<file path="src/rtl/rf_pkg.sv">
// Shared register-file types for the writeback path.
package rf_pkg;

    localparam int unsigned XLEN = 32;
    localparam int unsigned NREG = 32;
    localparam int unsigned AW   = $clog2(NREG);

    typedef logic [AW-1:0]   reg_addr_t;
    typedef logic [XLEN-1:0] xlen_t;

    typedef struct packed {
        logic      valid;
        reg_addr_t rd;
        xlen_t     data;
    } wb_req_t;

    typedef enum logic {
        PRIO_WB0 = 1'b0,
        PRIO_WB1 = 1'b1
    } prio_e;

endpackage

</file>
<file path="src/rtl/rf_scoreboard.sv">
// Pending-write scoreboard for long-latency destinations, with hazard lookups
// and a sticky flag for LSU writes to registers that were never marked pending.
module rf_scoreboard
    import rf_pkg::*;
(
    input  logic      clk,
    input  logic      rst_n,
    input  logic      set_en,
    input  reg_addr_t set_rd,
    input  logic      clr_en,
    input  reg_addr_t clr_rd,
    input  reg_addr_t chk_rs1,
    input  reg_addr_t chk_rs2,
    input  reg_addr_t chk_rd,
    output logic      rs1_busy,
    output logic      rs2_busy,
    output logic      rd_busy,
    output logic      sb_err
);

    logic [NREG-1:0] sb_q;
    logic [NREG-1:0] sb_d;

    // Set is applied after clear so a newly issued op stays outstanding.
    always_comb begin
        sb_d = sb_q;
        if (clr_en) sb_d[clr_rd] = 1'b0;
        if (set_en) sb_d[set_rd] = 1'b1;
        sb_d[0] = 1'b0;
    end

    always_ff @(posedge clk or negedge rst_n) begin
        if (!rst_n) begin
            sb_q   <= '0;
            sb_err <= 1'b0;
        end else begin
            sb_q <= sb_d;
            if (clr_en && (clr_rd != '0) && !sb_q[clr_rd]) sb_err <= 1'b1;
        end
    end

    assign rs1_busy = sb_q[chk_rs1];
    assign rs2_busy = sb_q[chk_rs2];
    assign rd_busy  = sb_q[chk_rd];

endmodule

</file>
<file path="src/rtl/rf_wb_arbiter.sv">
// Round-robin arbitration of ALU and LSU writebacks onto the single
// register-file write port, with a registered write stage.
module rf_wb_arbiter
    import rf_pkg::*;
(
    input  logic      clk,
    input  logic      rst_n,
    input  logic      wb0_valid,
    input  reg_addr_t wb0_rd,
    input  xlen_t     wb0_data,
    output logic      wb0_ready,
    input  logic      wb1_valid,
    input  reg_addr_t wb1_rd,
    input  xlen_t     wb1_data,
    output logic      wb1_ready,
    input  logic      sb_set,
    input  reg_addr_t sb_set_rd,
    input  reg_addr_t chk_rs1,
    input  reg_addr_t chk_rs2,
    input  reg_addr_t chk_rd,
    output logic      rs1_busy,
    output logic      rs2_busy,
    output logic      rd_busy,
    output logic      rf_en,
    output reg_addr_t rf_rd,
    output xlen_t     rf_wdata,
    output logic      sb_err
);

    wb_req_t req0, req1, win;
    prio_e   prio_q, prio_d;
    logic    grant0, grant1;

    always_comb begin
        req0   = '{valid: wb0_valid, rd: wb0_rd, data: wb0_data};
        req1   = '{valid: wb1_valid, rd: wb1_rd, data: wb1_data};
        grant0 = req0.valid && (!req1.valid || (prio_q == PRIO_WB0));
        grant1 = req1.valid && (!req0.valid || (prio_q == PRIO_WB1));
        // Priority only moves on contention, and always towards the loser.
        prio_d = prio_q;
        if (req0.valid && req1.valid) prio_d = grant0 ? PRIO_WB1 : PRIO_WB0;
        win       = grant1 ? req1 : req0;
        win.valid = grant0 || grant1;
    end

    assign wb0_ready = grant0;
    assign wb1_ready = grant1;

    always_ff @(posedge clk or negedge rst_n) begin
        if (!rst_n) prio_q <= PRIO_WB0;
        else        prio_q <= prio_d;
    end

    always_ff @(posedge clk or negedge rst_n) begin
        if (!rst_n) begin
            rf_en    <= 1'b0;
            rf_rd    <= '0;
            rf_wdata <= '0;
        end else begin
            rf_en <= win.valid && (win.rd != '0);
            if (win.valid) begin
                rf_rd    <= win.rd;
                rf_wdata <= win.data;
            end
        end
    end

    rf_scoreboard u_sb (
        .clk      (clk),
        .rst_n    (rst_n),
        .set_en   (sb_set),
        .set_rd   (sb_set_rd),
        .clr_en   (grant1),
        .clr_rd   (wb1_rd),
        .chk_rs1  (chk_rs1),
        .chk_rs2  (chk_rs2),
        .chk_rd   (chk_rd),
        .rs1_busy (rs1_busy),
        .rs2_busy (rs2_busy),
        .rd_busy  (rd_busy),
        .sb_err   (sb_err)
    );

endmodule

</file>
<file path="config.mk">
export PLATFORM = asap7
export DESIGN_NAME = rf_wb_arbiter
export DESIGN_NICKNAME = d
export VERILOG_FILES = /design/src/rtl/rf_pkg.sv /design/src/rtl/rf_scoreboard.sv /design/src/rtl/rf_wb_arbiter.sv
export SDC_FILE = /design/constraint.sdc
export NUM_CORES = 1
export LEC_CHECK = 0
export ABC_AREA = 1
export BUFFER_PORTS_ARGS = -buffer_cell BUFx4_ASAP7_75t_R
export CAP_MARGIN = 20
export CORE_AREA = 1.5 1.5 16.8 17
export CORNER = TC
export CTS_CLUSTER_DIAMETER = 10
export DETAILED_ROUTE_END_ITERATION = 10
export DIE_AREA = 0 0 18.3 18.5
export PLACE_DENSITY_LB_ADDON = 0.3
export REMOVE_ABC_BUFFERS = 1
export SLEW_MARGIN = 20
export SYNTH_ARGS = -nofsm -noshare
export SYNTH_HDL_FRONTEND = slang
export SYNTH_SLANG_ARGS = --single-unit
</file>
<file path="constraint.sdc">
# times in ps, capacitances in fF
create_clock -name clk -period 240 [get_ports clk]
set_input_delay 48 -clock clk [delete_from_list [all_inputs] [get_ports clk]]
set_output_delay 48 -clock clk [all_outputs]
set_load 5 [all_outputs]
</file>
# --- Word level (Yosys, flattened, before mapping) ---
# Cells that the tools add are included.
# Widths: inputs -> output; s select.
word_totals:
  output_inout_bits: 44
  rom_bits: 0
  elab_cells: 49
  ramBits: 0
  memories: 0
  latchBits: 0
  reg_bits: 71
op_classes:
  eq_ne: 0
  n_addsub: 0
  div: 0
  mux: 16
  n_reduce_logical: 16
  n_bitwise: 4
  n_mul: 0
  n_lt_le_gt_ge: 7
  n_shift: 0
op_table:
  columns: ["operator", "count"]
  rows:
  - ["$mux 32", 2]
  - ["$mux 37", 1]
  - ["$and 32x32->32", 1]
  - ["$not 32->32", 1]
  - ["$or 32x32->32", 1]
  - ["$lt 5x6->1 const B", 5]
  - ["$bmux 1 s5", 4]
  - ["$demux 1 s5", 2]
  - ["$ge 5x1->1 const B", 2]
  - ["$reduce_bool 5->1", 2]
  - ["$logic_and 1x1->1", 8]
  - ["$mux 1", 7]
  - ["$logic_not 1->1", 3]
  - ["$logic_or 1x1->1", 3]
  - ["$not 1->1", 1]

# --- Longest topological paths before layout ---
# Gate-level depths: netlist of run 1.
logic_depth:
  word_depth: 9
  mapped_depth: 9
  ltp_nobuf: 7

# --- By module ---
# Synthesis of run 1 repeated with hierarchy kept, for this count alone.
hier_totals:
  hier_cells: 682
  hier_area_um2: 86.241
by_module_without_submodules:
  columns: ["mod", "seq_area_each_um2", "area_each_um2", "cells_per_inst", "instances"]
  rows:
  - ["rf_scoreboard", 12.131, 52.211, 453, 1]
  - ["rf_wb_arbiter", 14.784, 34.030, 229, 1]

# --- Worst setup path after synthesis of run 1 ---
# OpenSTA, ideal clock, no wires.
synth_path:
  kind: "input port to output port"
  startpoint: "input port chk_rd[0]"
  endpoint: "output port rd_busy"
  cell_stages: 9
  path_buffers: 2
  required_ps: 192.0
  arrival_ps: 201.5
  setup_slack_ps: -9.5
  cell_sequence: "BUFx6f -> INVx3 -> BUFx4f -> NAND2x1 -> AOI21x1 -> OAI21x1 -> AOI21x1 -> OAI21x1 -> NAND2x1"
synth_between:
  elab_chain_len: 2
synth_rtl:
  columns: ["item", "line", "source"]
  rows:
  - ["start: declaration", "rf_wb_arbiter.sv:20", "input reg_addr_t chk_rd,"]
  - ["$bmux 1 s5", "rf_scoreboard.sv:44", "assign rd_busy = sb_q[chk_rd];"]
  - ["$mux 1 (not written as such)", "rf_scoreboard.sv:44", null]
  - ["end: declaration", "rf_wb_arbiter.sv:23", "output logic rd_busy,"]
# Every way passes these cells. The select of a mux whose other input is x is not followed.

# --- Worst setup path in the final report of run 1 ---
layout_path:
  startpoint: "register u_sb.sb_q[28]"
  endpoint: "output port rs2_busy"
layout_between:
  elab_chain_len: 2
layout_rtl:
  columns: ["item", "line", "source"]
  rows:
  - ["start: declaration", "rf_scoreboard.sv:21", "logic [NREG-1:0] sb_q;"]
  - ["start signal: assignment", "rf_scoreboard.sv:34", "sb_q <= '0;"]
  - ["start signal: assignment", "rf_scoreboard.sv:37", "sb_q <= sb_d;"]
  - ["$bmux 1 s5", "rf_scoreboard.sv:43", "assign rs2_busy = sb_q[chk_rs2];"]
  - ["$mux 1 (not written as such)", "rf_scoreboard.sv:43", null]
  - ["end: declaration", "rf_wb_arbiter.sv:22", "output logic rs2_busy,"]
# Every way passes these cells. The select of a mux whose other input is x is not followed.

==> impl_summary.log, run 1 <==
INFO  metric synthToLayoutAreaGrowth = 36.10%
INFO  metric highest_layer = M5
INFO  metric max_slew.worst_pin.slew = 131.1 ps
INFO  metric cts_buffers = 9
INFO  metric grt_overflow_total = 0
INFO  metric post-route-drc-count = 0
INFO  metric dieWidth = 18.30 µm
INFO  metric whs = 7.116 ps
INFO  metric finish.net_count = 1034
INFO  metric ff_to_ff_path_depth = 14
INFO  metric drt-wirelength-per-cell = 2.173 µm
INFO  metric place.port_buffers = 142
INFO  metric setup_total_negative_slack = -312.9 ps
INFO  metric number_of_global_route_vias_before_repair = 6447
INFO  metric starting_density_of_the_core = 34.73%
INFO  metric grt_max_degree = 55
INFO  metric timing.final.hold_violations = 0
INFO  metric syn_inst = 664
INFO  metric rsz0062_at_grt = yes
INFO  metric result_of_the_run = finished, violations left
INFO  metric cpLargestDelayFamily = flip-flops
INFO  metric report.power.total = 1.383 mW
INFO  metric syn_area = 80.25 µm²
INFO  metric timing.critical_path.fanout_max = 3
INFO  metric worst_path_required = 192 ps
INFO  metric timing.final.crit_period = 315.2 ps
INFO  metric detailroute.via_count = 7029
INFO  metric gp_congestion = 0.5967
INFO  metric min_period_over_period = 131.3%
INFO  metric arrival_time_of_the_worst_setup_path = 267 ps
INFO  metric cts_buffer_depth = 2
INFO  metric floorplan.rows = 56
INFO  metric cts.reportedPaths.clkPinSlew = 24 ps
INFO  metric ir_drop = 3.348 mV
INFO  metric die_height = 18.50 µm
INFO  metric max_freq = 3172 MHz
INFO  metric maxSlewHeadroom = 59.04%
INFO  metric finClkSkew = 4.301 ps
INFO  metric critPathLaunchType = register
INFO  metric ys_seq_elements = 71
INFO  metric yosysSeqAreaShare = 33.54%
INFO  metric list_of_cells_traversed_by_the_critical_path = INVx2 -> NAND2x1 -> AOI21x1 -> OAI21x1 -> AOI21x1 -> OAI21x1 -> NAND2x1 -> BUFx6f
INFO  metric most-common-layout-cells = BUFx4_ASAP7_75t_R (147), AO21x1_ASAP7_75t_R (121), INVx1_ASAP7_75t_R (74), NAND2x1_ASAP7_75t_R (74)
INFO  metric final_non_filler_cell_total = 1052
INFO  metric route.final.wire_length = 2.286 mm
INFO  metric placedInstanceArea = 104.0 µm²
INFO  metric max_cap_viol_count = 0
INFO  metric first_pass_grt_wire_length = 3.481 mm
INFO  metric avgSynthCellArea = 0.1209 µm²
INFO  metric coreArea = 231.1 µm²
INFO  metric cellPowerDensity = 12660 nW/µm²
INFO  metric tritoncts = built
INFO  metric fin_ws = -75.23 ps
INFO  metric first_iter_violations = 173
INFO  metric remaining_number_of_nets_flagged_by_the_antenna_check_after_routing = 0
INFO  metric route.layer.m2.wl = 835 µm
INFO  metric io-pin-count = 143
INFO  metric hpwlAfterDp = 1.784 mm
INFO  metric end_kind = primary output
INFO  metric hold_class = input port to asynchronous set/reset pin
INFO  metric final_design_area_no_fill = 109.2 µm²
INFO  metric violations = setup timing
INFO  metric dpl_worst_slack = -32.82 ps
INFO  metric worst_r2r_dst = u_sb.sb_err
INFO  metric ctsHtreeMaxLevel = 3
INFO  metric total_track_usage = 8.108%
INFO  metric delay_of_the_slowest_critical_path_stage = 71 ps
INFO  metric die_area = 338.6 µm²
INFO  metric clock_sink_count = 71
INFO  metric antennaDiodeCount = 0
INFO  metric clkLatencyLatePin = 64 ps
INFO  metric r2r_slack = -40 ps
INFO  metric drtPass1Iterations = 4
INFO  metric synth.yosys.warnings = 1
INFO  metric reg_to_reg_startpoint = u_sb.sb_q[1]
INFO  metric final_max_slew_violation_count = 0
INFO  metric p_leak = 79.48 nW
INFO  metric layout_commonest_cell = BUFx4_ASAP7_75t_R
INFO  metric setup.worst_path.class = register to primary output
INFO  metric clock_tree.root_cell = BUFx4_ASAP7_75t_R
INFO  metric finalSetupViolations = 7
INFO  metric wl_m4 = 234 µm
INFO  metric utilization = 47.27%
INFO  metric drt-vias-per-instance = 6.682
INFO  metric slowest_stage = DFFASRHQNx1_ASAP7_75t_R
INFO  metric post_synth_num_cell_types = 25
INFO  metric detailroute.wirelength.m3 = 1.040 mm
INFO  metric post-place-cells = 1017
INFO  metric critPathBufInv = 2
INFO  metric final_layout_size_suffix_gt1_share = 31.38%
==> where the power goes <==
part	switching, mW	internal, mW
clock network	0.131	0.126
registers	0.0428	0.386
logic	0.376	0.321
==> layer usage <==
| metal | GRT usage, % | up-vias |
|---|---|---|
| M5 | 4.119 | 0 |
| M3 | 15.07 | 436 |
| M4 | 3.138 | 141 |
| M6 | 0 | 0 |
| M7 | 0 | - |
| M2 | 17.64 | 3751 |
| M1 | - | 2701 |
==> registers in the layout, summed over array words and instances, names as in the netlist <==
register     flops
u_sb.sb_q       31
rf_wdata        32
u_sb.sb_err      1
prio_q           1
rf_en            1
rf_rd            5
==> kinds of logic (layout without fill, tap and decap cells) <==
group / after synthesis / in the layout / share of synthesized area [%]
other cells: 1 / 71 / 0.05451
buf+inv: 143 / 349 / 10.68
compound gates: 290 / 290 / 37.74
simple gates: 159 / 159 / 17.99
flops: 71 / 71 / 33.54
==> synth_stat cells, drive strengths merged <==
cell type | instances | area [µm²]
OR3 | 9 | 0.7873
NAND3 | 3 | 0.4811
NOR2 | 53 | 4.753
OAI21 | 67 | 7.815
DFFASRHQN | 71 | 26.91
AO21 | 121 | 10.59
NOR3 | 1 | 0.1604
AND3 | 9 | 0.7873
AND2 | 8 | 0.6998
NAND2 | 76 | 6.765
BUF | 39 | 3.762
OA21 | 7 | 0.7144
TIEHI | 1 | 0.04374
AOI21 | 60 | 6.998
OAI22 | 3 | 0.4374
INV | 104 | 4.811
AO32 | 32 | 3.732
==> worst max-delay path by stage <==
stage	start	end	slack (ps)	depth (start not counted)
6_report	u_sb.sb_q[28]	rs2_busy	-75	8
5_1_grt	u_sb.sb_q[28]	rs2_busy	-88	8
4_1_cts	u_sb.sb_q[31]	rs2_busy	-75	7
3_5_place_dp	chk_rs2[0]	rs2_busy	-33	9
3_3_place_gp	chk_rs2[0]	rs2_busy	-32	9
2_1_floorplan	prio_q	u_sb.sb_err	-74	7
==> final cells by class <==
cell class,instances,area (µm²)
Clock buffer,13,1.575
Clock inverter,3,0.2770
Fill cell,1234,121.8
Inverter,104,5.118
Multi-Input combinational cell,449,44.89
Sequential cell,71,26.91
Tap cell,112,3.266
Tie cell,71,3.106
Timing Repair Buffer,229,24.07
==> timing repair <==
item,in CTS,in global routing
resized for setup,39,25
hold endpoints to repair,12,0
pin swaps,15,25
endpoints found under the setup margin,5,48
hold buffers,1,0
cloned,0,2
setup buffers,16,9
Note: power is estimated with default switching activity, not from simulation.
==> run 2: changes to the inputs <==
--- a/config.mk
+++ b/config.mk
@@ -14,7 +14,6 @@
 export DETAILED_ROUTE_END_ITERATION = 10
 export DIE_AREA = 0 0 18.3 18.5
 export PLACE_DENSITY_LB_ADDON = 0.3
-export REMOVE_ABC_BUFFERS = 1
 export SLEW_MARGIN = 20
 export SYNTH_ARGS = -nofsm -noshare
 export SYNTH_HDL_FRONTEND = slang
==> impl_summary.log, run 2 (synthesis results as in run 1) <==
INFO  metric timing.critical_path.fanout_max = 4 (was 3)
INFO  metric antennaDiodeCount = 0 (unchanged)
INFO  metric highest_layer = M5 (unchanged)
INFO  metric dpl_worst_slack = -32.29 ps (was -32.82 ps)
INFO  metric first_pass_grt_wire_length = 3.485 mm (was 3.481 mm)
INFO  metric final_max_slew_violation_count = 0 (unchanged)
INFO  metric max_freq = 3166 MHz (was 3172 MHz)
INFO  metric die_area = 338.6 µm² (unchanged)
INFO  metric timing.final.hold_violations = 0 (unchanged)
INFO  metric wl_m4 = 210 µm (was 234 µm)
INFO  metric io-pin-count = 143 (unchanged)
INFO  metric p_leak = 77.34 nW (was 79.48 nW)
INFO  metric grt_max_degree = 60 (was 55)
INFO  metric number_of_global_route_vias_before_repair = 6470 (was 6447)
INFO  metric maxSlewHeadroom = 67.55% (was 59.04%)
INFO  metric ff_to_ff_path_depth = 9 (was 14)
INFO  metric timing.final.crit_period = 315.8 ps (was 315.2 ps)
INFO  metric die_height = 18.50 µm (unchanged)
INFO  metric ctsHtreeMaxLevel = 3 (unchanged)
INFO  metric end_kind = primary output (unchanged)
INFO  metric delay_of_the_slowest_critical_path_stage = 83 ps (was 71 ps)
INFO  metric fill_cells = 1283 (was 1234)
INFO  metric max_cap_viol_count = 0 (unchanged)
INFO  metric critPathLaunchType = register (unchanged)
INFO  metric route.layer.m2.wl = 843 µm (was 835 µm)
INFO  metric detailroute.wirelength.m3 = 1.036 mm (was 1.040 mm)
INFO  metric clock_tree.root_cell = BUFx4_ASAP7_75t_R (unchanged)
INFO  metric violations = setup timing (unchanged)
INFO  metric list_of_cells_traversed_by_the_critical_path = AO21x1 -> NOR2x1 -> OAI21x1 -> AOI21x1 -> OAI21x1 -> NAND2x2 -> BUFx6f (was INVx2 -> NAND2x1 -> AOI21x1 -> OAI21x1 -> AOI21x1 -> OAI21x1 -> NAND2x1 -> BUFx6f)
INFO  metric clock_sink_count = 71 (unchanged)
INFO  metric dieWidth = 18.30 µm (unchanged)
INFO  metric place.port_buffers = 142 (unchanged)
INFO  metric reg_to_reg_startpoint = prio_q (was u_sb.sb_q[1])
INFO  metric biggestRegsByFlops = rf_wdata x32, u_sb.sb_q x31, rf_rd x5 (unchanged)
INFO  metric worst_path_required = 192 ps (about the same)
INFO  metric rsz0062_at_grt = yes (unchanged)
INFO  metric gp_congestion = 0.5858 (was 0.5967)
INFO  metric grt_overflow_total = 0 (unchanged)
INFO  metric detailroute.via_count = 6949 (was 7029)
INFO  metric ir_drop = 2.870 mV (was 3.348 mV)
INFO  metric crit_top_cell = OAI21x1_ASAP7_75t_R
INFO  metric route.final.wire_length = 2.259 mm (was 2.286 mm)
INFO  metric final_layout_size_suffix_gt1_share = 31.09% (was 31.38%)
INFO  metric finalSetupViolations = 6 (was 7)
INFO  metric tritoncts = built (unchanged)
INFO  metric drt-vias-per-instance = 6.631 (was 6.682)
INFO  metric cts.reportedPaths.clkPinSlew = 24 ps (about the same)
INFO  metric cellPowerDensity = 12270 nW/µm² (was 12660 nW/µm²)
INFO  metric clkLatencyLatePin = 63 ps (was 64 ps)
INFO  metric cts_buffer_depth = 2 (unchanged)
INFO  metric first_iter_violations = 136 (was 173)
INFO  metric hpwlAfterDp = 1.801 mm (was 1.784 mm)
INFO  metric min_period_over_period = 131.6% (was 131.3%)
INFO  metric largest-register = rf_wdata (unchanged)
INFO  metric final_non_filler_cell_total = 1048 (was 1052)
INFO  metric final_design_area_no_fill = 108.1 µm² (was 109.2 µm²)
INFO  metric most-common-layout-cells = BUFx4_ASAP7_75t_R (147), AO21x1_ASAP7_75t_R (121), INVx1_ASAP7_75t_R (77) (was BUFx4_ASAP7_75t_R (147), AO21x1_ASAP7_75t_R (121), INVx1_ASAP7_75t_R (74), NAND2x1_ASAP7_75t_R (74))
INFO  metric starting_density_of_the_core = 34.73% (unchanged)
INFO  metric drtPass1Iterations = 3 (was 4)
INFO  metric remaining_number_of_nets_flagged_by_the_antenna_check_after_routing = 0 (unchanged)
INFO  metric floorplan.rows = 56 (unchanged)
INFO  metric placedInstanceArea = 104.7 µm² (was 104.0 µm²)
INFO  metric layout_commonest_cell = BUFx4_ASAP7_75t_R (unchanged)
INFO  metric synthToLayoutAreaGrowth = 34.70% (was 36.10%)
INFO  metric r2r_slack = -3 ps (was -40 ps)
INFO  metric slowest_stage = DFFASRHQNx1_ASAP7_75t_R (unchanged)
INFO  metric post-route-drc-count = 0 (unchanged)
INFO  metric hold_class = input port to asynchronous set/reset pin (unchanged)
INFO  metric largest_reg_flops = 32 (unchanged)
INFO  metric finClkSkew = 3.709 ps (was 4.301 ps)
INFO  metric max_slew.worst_pin.slew = 103.8 ps (was 131.1 ps)
INFO  metric total_track_usage = 8.030% (was 8.108%)
INFO  metric post-place-cells = 1021 (was 1017)
INFO  metric coreArea = 231.1 µm² (unchanged)
INFO  metric finish.net_count = 1031 (was 1034)
INFO  metric fin_ws = -75.84 ps (was -75.23 ps)
INFO  metric setup.worst_path.class = register to primary output (unchanged)
INFO  metric drt-wirelength-per-cell = 2.156 µm (was 2.173 µm)
INFO  metric worst_r2r_dst = rf_en (was u_sb.sb_err)
INFO  metric arrival_time_of_the_worst_setup_path = 268 ps (was 267 ps)
INFO  metric result_of_the_run = finished, violations left (unchanged)
INFO  metric cts_buffers = 9 (unchanged)
## run 2: cell types whose count changed in the layout (fill, tap and decap cells not counted), moves of 3 or more
cell                 previous run  this run
INVx3_ASAP7_75t_R               6         3
NAND2x2_ASAP7_75t_R             2         5
INVx4_ASAP7_75t_R               3         9
INVx1_ASAP7_75t_R              74        77
NAND2x1_ASAP7_75t_R            74        71
BUFx3_ASAP7_75t_R              59        67
INVx2_ASAP7_75t_R              23        18
BUFx6f_ASAP7_75t_R             29        17
## run 2: cell type report
cell class	count	area [µm²]	share of cell area (%)
multi-input cells	449	45.07	41.69
flip-flops and latches	71	26.91	24.90
repair buffers	226	23.08	21.35
inverters	104	5.190	4.802
well taps	112	3.266	3.021
tie cells	71	3.106	2.873
clock buffers	12	1.239	1.146
clock inverters	3	0.2333	0.2158
## run 2: worst max-delay path, delay by kind of cell, from the launching register on
| kind | cells | cell delay [ps] |
|---|---|---|
| AO/OA/AOI/OAI | 4 | 74 |
| buffers and inverters | 1 | 19 |
| flip-flops | 1 | 83 |
| AND/OR/NAND/NOR | 2 | 26 |
## run 2: worst max path at each step
stage / startpoint / endpoint / slack (ps)
2_1_floorplan: chk_rd[1] / rd_busy / 0.9
3_3_place_gp: chk_rd[0] / rd_busy / -32
3_5_place_dp: chk_rs2[0] / rs2_busy / -32
4_1_cts: u_sb.sb_q[31] / rs1_busy / -77
5_1_grt: u_sb.sb_q[31] / rs1_busy / -88
6_report: u_sb.sb_q[31] / rs1_busy / -76
## run 2: per-stage QoR
stage | util [%] | hold WS (ps) | TNS [ps] | power, mW
floorplan | - | 26.84 | 0 | 0.8668
global placement | 45.32 | 55.30 | -94.07 | 1.092
detailed placement | 45.32 | 56.11 | -96.12 | 1.093
CTS | 46.50 | 4.920 | -276.8 | 1.324
global route | 46.78 | 1.009 | -364.5 | 1.373
finish | 46.78 | 5.017 | -257.8 | 1.326
## run 2: layer usage
metal / track usage [%] / up-vias
M1: - / 2694
M2: 17.64 / 3740
M3: 15.06 / 400
M4: 3.104 / 115
M5: 3.705 / 0
M6: 0 / 0
M7: 0 / -
## run 2: power breakdown
part           switching (mW)  total (mW)  leakage [nW]  internal (mW)
clock                   0.123       0.217          1.71         0.0946
sequential             0.0441       0.431          13.0          0.387
combinational           0.374       0.678          62.6          0.304
total                   0.540        1.33          77.3          0.786
## run 2: what timing repair did
| item | CTS | global route |
|---|---|---|
| endpoints found under the setup margin | 5 | 37 |
| gates cloned | 0 | 1 |
| hold buffers | 1 | 0 |
| setup buffers | 8 | 2 |
| endpoints found under the hold margin | 30 | 0 |
| gates resized for setup | 24 | 9 |
| pin swaps | 21 | 9 |
==> run 3: changes to the inputs <==
--- a/config.mk
+++ b/config.mk
@@ -8,11 +8,11 @@
 export ABC_AREA = 1
 export BUFFER_PORTS_ARGS = -buffer_cell BUFx4_ASAP7_75t_R
 export CAP_MARGIN = 20
-export CORE_AREA = 1.5 1.5 16.8 17
+export CORE_AREA = 1.5 1.5 21.2 13.6
 export CORNER = TC
 export CTS_CLUSTER_DIAMETER = 10
 export DETAILED_ROUTE_END_ITERATION = 10
-export DIE_AREA = 0 0 18.3 18.5
+export DIE_AREA = 0 0 22.7 15.1
 export PLACE_DENSITY_LB_ADDON = 0.3
 export SLEW_MARGIN = 20
 export SYNTH_ARGS = -nofsm -noshare
==> impl_summary.log, run 3 (synthesis results as in run 1) <==
INFO  metric result_of_the_run = finished, violations left (unchanged)
INFO  metric violations = setup timing (unchanged)
INFO  metric cts_buffer_depth = 2 (unchanged)
INFO  metric total_track_usage = 8.424% (was 8.030%)
INFO  metric finalSetupViolations = 6 (unchanged)
INFO  metric wl_m4 = 315 µm (was 210 µm)
INFO  metric finClkSkew = 4.336 ps (was 3.709 ps)
INFO  metric gp_congestion = 0.6041 (was 0.5858)
INFO  metric rsz0062_at_grt = yes (unchanged)
INFO  metric most-common-layout-cells = BUFx4_ASAP7_75t_R (146), AO21x1_ASAP7_75t_R (121), NAND2x1_ASAP7_75t_R (71), DFFASRHQNx1_ASAP7_75t_R (71), TIEHIx1_ASAP7_75t_R (71) (was BUFx4_ASAP7_75t_R (147), AO21x1_ASAP7_75t_R (121), INVx1_ASAP7_75t_R (77))
INFO  metric max_slew.worst_pin.slew = 117.8 ps (was 103.8 ps)
INFO  metric die_area = 342.8 µm² (was 338.6 µm²)
INFO  metric post-place-cells = 999 (was 1021)
INFO  metric grt_overflow_total = 0 (unchanged)
INFO  metric global_route.peak_usage_layer = M2 (unchanged)
INFO  metric max_freq = 3166 MHz (about the same)
INFO  metric clkLatencyLatePin = 65 ps (was 63 ps)
INFO  metric fin_ws = -75.85 ps (was -75.84 ps)
INFO  metric remaining_number_of_nets_flagged_by_the_antenna_check_after_routing = 0 (unchanged)
INFO  metric timing.final.hold_violations = 0 (unchanged)
INFO  metric post-route-drc-count = 0 (unchanged)
INFO  metric tritoncts = built (unchanged)
INFO  metric number_of_global_route_vias_before_repair = 6484 (was 6470)
INFO  metric timing.final.crit_period = 315.8 ps (about the same)
INFO  metric drt-wirelength-per-cell = 2.365 µm (was 2.156 µm)
INFO  metric floorplan.rows = 44 (was 56)
INFO  metric timing.critical_path.fanout_max = 3 (was 4)
INFO  metric slowest_stage = DFFASRHQNx1_ASAP7_75t_R (unchanged)
INFO  metric ctsHtreeMaxLevel = 3 (unchanged)
INFO  metric coreArea = 233.5 µm² (was 231.1 µm²)
INFO  metric first_pass_grt_wire_length = 3.592 mm (was 3.485 mm)
INFO  metric gr-usage-m2 = 19.65% (was 17.64%)
INFO  metric min_period_over_period = 131.6% (about the same)
INFO  metric worst_path_required = 192 ps (about the same)
INFO  metric hold_class = input port to asynchronous set/reset pin (unchanged)
INFO  metric gr-usage-m4 = 4.475% (was 3.104%)
INFO  metric cts_buffers = 9 (unchanged)
INFO  metric clock_tree.root_cell = BUFx4_ASAP7_75t_R (unchanged)
INFO  metric report.power.total = 1.375 mW (was 1.326 mW)
INFO  metric starting_density_of_the_core = 34.37% (was 34.73%)
INFO  metric drtPass1Iterations = 4 (was 3)
INFO  metric antennaDiodeCount = 0 (unchanged)
INFO  metric finish.net_count = 1030 (was 1031)
INFO  metric cellPowerDensity = 12710 nW/µm² (was 12270 nW/µm²)
INFO  metric cts.reportedPaths.clkPinSlew = 22 ps (was 24 ps)
INFO  metric dieWidth = 22.70 µm (was 18.30 µm)
INFO  metric detailroute.via_count = 7245 (was 6949)
INFO  metric biggestRegsByFlops = rf_wdata x32, u_sb.sb_q x31, rf_rd x5 (unchanged)
INFO  metric delay_of_the_slowest_critical_path_stage = 72 ps (was 83 ps)
INFO  metric end_kind = primary output (unchanged)
INFO  metric arrival_time_of_the_worst_setup_path = 268 ps (about the same)
INFO  metric die_height = 15.10 µm (was 18.50 µm)
INFO  metric p_leak = 78.75 nW (was 77.34 nW)
INFO  metric route.final.wire_length = 2.422 mm (was 2.259 mm)
INFO  metric grt_max_degree = 38 (was 60)
INFO  metric drt-vias-per-instance = 7.075 (was 6.631)
INFO  metric io-pin-count = 143 (unchanged)
INFO  metric detailroute.wirelength.m3 = 998 µm (was 1.036 mm)
INFO  metric layout_commonest_cell = BUFx4_ASAP7_75t_R (unchanged)
INFO  metric max_cap_viol_count = 0 (unchanged)
INFO  metric synthToLayoutAreaGrowth = 34.81% (was 34.70%)
INFO  metric critPathLaunchType = register (unchanged)
INFO  metric largest_reg_flops = 32 (unchanged)
INFO  metric final_layout_size_suffix_gt1_share = 31.94% (was 31.09%)
INFO  metric utilization = 46.33% (was 46.78%)
INFO  metric maxSlewHeadroom = 63.17% (was 67.55%)
INFO  metric ir_drop = 3.535 mV (was 2.870 mV)
INFO  metric groute.layer.m3.usage = 14.01% (was 15.06%)
INFO  metric first_iter_violations = 192 (was 136)
INFO  metric clock_sink_count = 71 (unchanged)
INFO  metric route.layer.m2.wl = 926 µm (was 843 µm)
INFO  metric largest-register = rf_wdata (unchanged)
INFO  metric final_max_slew_violation_count = 0 (unchanged)
INFO  metric hpwlAfterDp = 1.957 mm (was 1.801 mm)
INFO  metric final_non_filler_cell_total = 1024 (was 1048)
INFO  metric place.port_buffers = 142 (unchanged)
INFO  metric setup.worst_path.class = register to primary output (unchanged)
INFO  metric list_of_cells_traversed_by_the_critical_path = INVx2 -> NAND2x1 -> AOI21x1 -> OAI21x1 -> AOI21x1 -> OAI21x1 -> NAND2x2 -> BUFx6f (was AO21x1 -> NOR2x1 -> OAI21x1 -> AOI21x1 -> OAI21x1 -> NAND2x2 -> BUFx6f)
[run 3: area by class of cell]
class / count / area (µm²)
Clock buffer: 15 / 1.720
Timing Repair Buffer: 225 / 23.36
Multi-Input combinational cell: 449 / 45.13
Sequential cell: 71 / 26.91
Fill cell: 1244 / 125.3
Inverter: 104 / 5.293
Tap cell: 88 / 2.566
Clock inverter: 1 / 0.1021
Tie cell: 71 / 3.106
[run 3: critical path, delay by kind of cell, from the launching register on]
kind                   cells  cell delay, ps
flip-flops                 1              72
AO/OA/AOI/OAI              4              58
buffers and inverters      2              45
AND/OR/NAND/NOR            2              26
[run 3: metal layers]
layer  up-vias  share of wire (%)
M1        2693                  -
M2        3872                 38
M3         536                 41
M4         142                 13
M5           2                7.5
M6           0                  0
M7           -                  0
[run 3: path summary, 6_finish.rpt]
path | slack, ps | start | endpoint | cells past startpoint
max | -76 | u_sb.sb_q[21] | rd_busy | 8
min | 9 | rst_n | rf_wdata[7] | 2
max reg2reg | -0.4 | prio_q | u_sb.sb_q[1] | 8
min reg2reg | 55 | u_sb.sb_err | u_sb.sb_err | 1
max in group asynchronous | 152 | rst_n | rf_wdata[13] | 3
min in group clk | 23 | wb0_data[14] | rf_wdata[14] | 3
[run 3: timing repair]
item,in CTS,in global routing
setup endpoints to repair,5,30
resized for setup,31,12
hold endpoints to repair,24,0
pin swaps,19,20
hold buffers,1,0
setup buffers,5,3
[run 3: metrics by stage]
stage,area (µm²),setup WS (ps),TNS [ps],hold WS [ps]
after floorplan,84.14,0.9050,0,26.84
after global placement,104.6,-36.44,-206.4,55.81
after detailed placement,104.6,-36.96,-211.9,56.19
after CTS,107.6,-79.90,-268.5,9.245
after global routing,108.2,-86.78,-379.8,6.158
final,108.2,-75.85,-249.8,8.584
[run 3: report_power, final]
group | switching, mW | internal (mW) | total (mW)
logic | 0.387 | 0.306 | 0.693
clock network | 0.126 | 0.131 | 0.257
registers | 0.0388 | 0.386 | 0.425
total | 0.552 | 0.823 | 1.37
